===== src/rtl/radio_dummy.sv =====
// radio_dummy: synthetic 1-bit I/Q front end; shared LFSR sky source delayed by ANT_NUM samples.
// Define RADIO_DUMMY_NOISE_EN to add a per-antenna noise LFSR that flips output bits.
module radio_dummy #(
  parameter int          ANT_NUM   = 0,
  parameter int          MAX_DELAY = 24,
  parameter logic [15:0] SRC_SEED  = 16'hACE1
) (
  input  logic clk16,
  input  logic rst_n,
  input  logic i1,
  input  logic q1,
  output logic data_i,
  output logic data_q
);
  localparam int STAGES = (ANT_NUM < MAX_DELAY) ? ANT_NUM : MAX_DELAY - 1;
  logic [15:0] src;
  logic [1:0]  cur, del;
  logic        fi, fq, i1_unused, q1_unused;
  assign cur = {src[0], src[8]};
  generate
    if (STAGES == 0) begin : g_bypass
      assign del = cur;
    end else begin : g_line
      logic [1:0] line [STAGES];
      always_ff @(posedge clk16 or negedge rst_n)
        if (!rst_n) begin
          for (int j = 0; j < STAGES; j++) line[j] <= '0;
        end else begin
          line[0] <= cur;
          for (int j = 1; j < STAGES; j++) line[j] <= line[j-1];
        end
      assign del = line[STAGES-1];
    end
  endgenerate
`ifdef RADIO_DUMMY_NOISE_EN
  localparam logic [7:0] ANT8 = 8'(ANT_NUM);
  logic [15:0] noise;
  always_ff @(posedge clk16 or negedge rst_n)
    if (!rst_n) noise <= {8'h5A, ANT8 ^ 8'hC3};
    else        noise <= {noise[0] ^ noise[1] ^ noise[3] ^ noise[12], noise[15:1]};
  assign fi = noise[0] & noise[1];
  assign fq = noise[2] & noise[3];
`else
  assign fi = 1'b0;
  assign fq = 1'b0;
`endif
  always_ff @(posedge clk16 or negedge rst_n)
    if (!rst_n) begin
      src       <= SRC_SEED;
      data_i    <= 1'b0;
      data_q    <= 1'b0;
      i1_unused <= 1'b0;
      q1_unused <= 1'b0;
    end else begin
      src       <= {src[0] ^ src[2] ^ src[3] ^ src[5], src[15:1]};
      data_i    <= del[1] ^ fi;
      data_q    <= del[0] ^ fq;
      i1_unused <= i1;
      q1_unused <= q1;
    end
endmodule


===== config.mk =====
export PLATFORM = ihp-sg13g2
export DESIGN_NAME = radio_dummy
export DESIGN_NICKNAME = d
export VERILOG_FILES = /design/src/rtl/radio_dummy.sv
export SDC_FILE = /design/constraint.sdc
export NUM_CORES = 1
export LEC_CHECK = 0
export BUFFER_PORTS_ARGS = -buffer_cell sg13g2_buf_2
export CAP_MARGIN = 20
export CORE_AREA = 20 20 83 86
export DETAILED_ROUTE_END_ITERATION = 8
export DIE_AREA = 0 0 103 106
export SLEW_MARGIN = 20
export SYNTH_ARGS = -nofsm -noshare
export SYNTH_HDL_FRONTEND = slang
export SYNTH_SLANG_ARGS = --single-unit

===== constraint.sdc =====
create_clock -name clk16 -period 0.9 [get_ports clk16]
set_clock_uncertainty 0.15 [all_clocks]
set_input_delay 0.09 -clock clk16 [delete_from_list [all_inputs] [get_ports clk16]]
set_output_delay 0.09 -clock clk16 [all_outputs]
set_load 0.01 [all_outputs]

==> metrics.txt, run 1 <==
post-DP HPWL 589 um; Ant. Diodes 0; PortBufs 3; # clock sinks 18; Final Max Tran Viols 0; dpl cells 35; vias in the first global route 282; area leader, netlist dfrbpq_1; largest net degree at the start of global routing 9; Synth Register Bits 18; origin of the worst min-delay path src[6]$_DFF_PN1_; Die Span Y 106 um; launch point of the worst reg-to-reg path src[0]$_DFF_PN1_; global route overflow 0; switching share of power 13.0%; non-filler instance count after layout 43; final instance area 1090 um2; Cell Area, Synth 974 um2; Final Hold Violating Endpoints 0; CTS Root Cell buf_2; syn_nets 34; overall power 0.00130 W; final wirelength 952 um; period utilization 88.7%; Post-DP Area 1020 um2; maximum clock rate 1.25 GHz; synth top area cells dfrbpq_1 91%, inv_1 5.0%, xnor2_1 4.5%; fin crit period 798 ps; Rel. slew slack 95.6%; register area share after synthesis 90.5%; Worst EP arrival 680 ps; top-count cell post-synth dfrbpq_1; setup tns final 0 ps; Hold Path Class register to register; H-tree depth 2; peak supply drop 4660 uV; Post-Syn Instances 30; Die Wd 103 um; gr usage total 1.51%; final setup fails 0; initial antenna violation count 0; DR vias 214; Comb power frac 1.2%; clock buffer depth 2; IO Count 6; Cell variety after synth 3; worst path required time 780 ps; Setup crit start rst_n; CTS tree built; DR WL/cell 22.1 um; most frequent cells after synthesis 18 x dfrbpq_1, 9 x inv_1, 3 x xnor2_1; Net Sw Power 0.000169 W; FILL cells 252; Detailed Route Iter0 Violations 3; Num CTS Buffers 5; status finished, final reports clean; P per Cell Area 1190 nW/um2; kind of critical path input port to async pin; row count 16; RSZ-0062 raised after global routing no; number of remaining DRC errors 0; leakage 173 nW; Tap Cells 0; share of cells above drive strength 1 23.3%; P_int 0.00113 W; max-fanout violation count 0; max-cap check violation count 0; Clock transition at path regs 50 ps; Synth Flop Type dfrbpq_1; clock share of power 21.2%; core area 3770 um2; Worst-Skew Late Latency 180 ps; Worst Tran Pin Value 110 ps; Yosys top cell area share 90.5%; crit-path max FO 8; drt first pass iters 2; crit start category input port; global placer's final weighted congestion 0.469; Final ANT Viol Nets 0; first-pass GRT wire length 1.58 mm; nets 47; Crit. End Element async pin; Area Growth Syn to Fin 12.1%; Initial Util 25.8%; Ys Warns 1; Die ar. 10900 um2; Vias/cell 4.98; mean post-synth cell area 32.5 um2; Reg power frac 77.6%
==> metal layers <==
metal	GRT usage, %	vias to the layer above	wire length, um
Metal1	-	123	-
Metal2	3.17	91	469
Metal3	2.90	0	483
Metal4	0	0	0
Metal5	0	-	0
==> worst paths after layout <==
kind,end,slack (ps),cells after the start
worst max-delay path,data_q$_DFF_PN0_,100,3
worst min-delay path,src[5]$_DFF_PN1_,50,0
worst max register to register,src[15]$_DFF_PN1_,220,2
worst min register to register,src[5]$_DFF_PN1_,50,0
max in group clk16,src[15]$_DFF_PN1_,220,2
min in group asynchronous,src[13]$_DFF_PN1_,310,2
==> worst max-delay path, stage by stage <==
cell,delay (ps)
dlygate4sd3_1,340
buf_2,90
buf_2,150
==> cell type report <==
class / count / area [um2] / area share [%]
Clock inverter: 2 / 10.9 / 0.997
Clock buffer: 5 / 45.4 / 4.15
Inverter: 9 / 49.0 / 4.49
Sequential cell: 18 / 882 / 80.7
Multi-Input combinational cell: 3 / 43.5 / 3.99
Timing Repair Buffer: 6 / 61.7 / 5.65
==> registers in the layout, indices dropped and copies added (netlist names) <==
signal,count
data_i,1
data_q,1
src,16
==> what timing repair did <==
action | CTS | global route
setup buffers | 0 | 0
hold buffers | 1 | 0
hold endpoints to repair | 2 | 0
gates resized for setup | 0 | 0
==> layout by cell type, fill, tap and decap left out, drive strengths merged <==
cell type / instances
dfrbpq: 18
inv: 11
buf: 10
dlygate4sd3: 1
xnor2: 3
==> through the flow <==
step / utilization, % / setup WS [ps] / hold WS, ps
after floorplan: - / 258 / 33.6
after global placement: 27.0 / 211 / 35.8
after detailed placement: 27.0 / 239 / 38.0
after CTS: 28.9 / 95.9 / 55.0
after global routing: 28.9 / 87.1 / 59.0
final: 28.9 / 102 / 53.5
==> power groups by stage <==
stage	clock (W)	sequential [W]	combinational [W]
floorplan	0	0.00102	0.00000000134
global placement	0	0.00102	0.0000126
detailed placement	0	0.00102	0.0000139
CTS	0.000287	0.00101	0.0000166
global route	0.000311	0.00101	0.0000175
finish	0.000276	0.00101	0.0000158
==> cells by family after synthesis <==
logic type / Yosys count / share of synthesized area [%]
buffers and inverters: 9 / 5.03
DFF: 18 / 90.5
xor gates and xnor gates: 3 / 4.47
(Power assumes the default switching activity.)
==> run 2: changes to the inputs <==
==> constraint.sdc (replaced) <==
create_clock -name clk16 -period 0.9 [get_ports clk16]
set_clock_uncertainty 0.15 [all_clocks]
set_input_delay 0.045 -clock clk16 [delete_from_list [all_inputs] [get_ports clk16]]
set_output_delay 0.045 -clock clk16 [all_outputs]
set_load 0.01 [all_outputs]
==> metrics.txt, run 2 (same netlist as run 1, synthesis figures left out) <==
drt first pass iters 2; WL Metal2 473 um; switching share of power 13.1%; Final Worst Setup Slack 64.4 ps; Rel. slew slack 91.4%; number of remaining DRC errors 0; largest net degree at the start of global routing 9; Reg power frac 77.6%; PortBufs 3; Clock transition at path regs 50 ps; fin crit period 836 ps; worst hold slack 49.0 ps; post-CTS resize count 0; Final ANT Viol Nets 0; crit start category input port; CTS tree built; Final Max Tran Viols 0; commonest non-fill, non-tap cells in the layout 18 x dfrbpq_1, 11 x inv_1, 8 x buf_2, 3 x xnor2_1, 2 x buf_1; Post-DP Area 1020 um2; IO Count 6; Comb power frac 1.1%; wire length on Metal4 0 um; DR vias 215; first-pass GRT wire length 1.62 mm; Num CTS Buffers 5; Area Growth Syn to Fin 11.7%; gr usage total 1.60%; Top reg by flops src; Die Wd 103 um; FF+latch area 882 um2; Worst EP arrival 690 ps; clock share of power 21.3%; initial antenna violation count 0; peak supply drop 2150 uV; Final Hold Violating Endpoints 0; # clock sinks 18; max-fanout violation count 0; pre-CTS WS 219 ps; Crit. End Element async pin; CTS Root Cell buf_2; nets 47; leakage 173 nW; Worst-Skew Late Latency 180 ps; commonest non-fill, non-tap cell in the layout dfrbpq_1; P per Cell Area 1200 nW/um2; clock buffer depth 2; Vias/cell 5.00; Largest register FFs 16; Die ar. 10900 um2; final wirelength 949 um; share of cells above drive strength 1 18.6%; kind of critical path input port to async pin; Largest regs src x16, data_i x1, data_q x1; crit-path max FO 8; Tap Cells 0; P_int 0.00113 W; Multi-input gate area 43.5 um2; core area 3770 um2; maximum clock rate 1.20 GHz; Worst Tran Pin Value 215 ps; R2R Setup Slk 210 ps; H-tree depth 2; Ant. Diodes 0; global route overflow 0; period utilization 92.8%; FILL cells 247; row count 16; setup tns final 0 ps; post-DP HPWL 602 um; Net Sw Power 0.000171 W; vias in the first global route 253; Initial Util 25.8%; Hold Path Class register to register; Die Span Y 106 um; max-cap check violation count 0; DR top layer Metal3; final instance area 1090 um2; worst path required time 750 ps; status finished, final reports clean; global placer's final weighted congestion 0.469; overall power 0.00130 W; Routed Metal3 length 476 um; final setup fails 0; Detailed Route Iter0 Violations 5; DR WL/cell 22.1 um; RSZ-0062 raised after global routing no
==> run 2: cell types whose count changed in the layout (fill, tap and decap cells not counted) <==
cell,change
buf_1,+2
buf_2,-2
==> run 2: cell type report <==
cell class / count / share of cell area, %
inverter: 9 / 4.50
clock buffer: 5 / 4.17
clock inverter: 2 / 1.00
sequential: 18 / 81.0
timing repair buffer: 6 / 5.33
multi-input combinational: 3 / 4.00
==> run 2: power groups by stage <==
stage               clock network (W)      logic (W)  registers, W
floorplan                           0  0.00000000134       0.00102
global route                 0.000318      0.0000166       0.00101
CTS                          0.000288      0.0000152       0.00101
finish                       0.000278      0.0000146       0.00101
global placement                    0      0.0000115       0.00102
detailed placement                  0      0.0000126       0.00102
==> run 2: stage by stage <==
step	utilization [%]	instances
4_1_cts	28.8	43
3_3_place_gp	26.9	35
5_1_grt	28.8	43
6_report	28.8	43
2_1_floorplan	-	30
3_5_place_dp	26.9	35
==> run 2: worst max-delay path, cell delays in order <==
cell and delay, ps:
dlygate4sd3_1 340, buf_2 90, buf_1 210
==> run 2: what timing repair did <==
item | CTS | global route
hold buffers | 1 | 0
endpoints found under the hold margin | 2 | 0
setup buffers | 0 | 0
==> run 2: path summary, 6_finish.rpt <==
| kind | from | to | depth (start not counted) |
|---|---|---|---|
| setup / recovery | rst_n | src[9]$_DFF_PN0_ | 3 |
| hold / removal | src[9]$_DFF_PN0_ | src[8]$_DFF_PN0_ | 0 |
| setup reg to reg | src[0]$_DFF_PN1_ | src[15]$_DFF_PN1_ | 2 |
| hold reg to reg | src[9]$_DFF_PN0_ | src[8]$_DFF_PN0_ | 0 |
| max in group clk16 | src[0]$_DFF_PN1_ | src[15]$_DFF_PN1_ | 2 |
| min in group asynchronous | rst_n | src[12]$_DFF_PN0_ | 2 |
==> run 2: per-layer routing <==
| metal | vias up | global-route usage [%] |
|---|---|---|
| Metal1 | 123 | - |
| Metal2 | 92 | 3.95 |
| Metal3 | 0 | 2.63 |
| Metal4 | 0 | 0 |
| Metal5 | - | 0 |
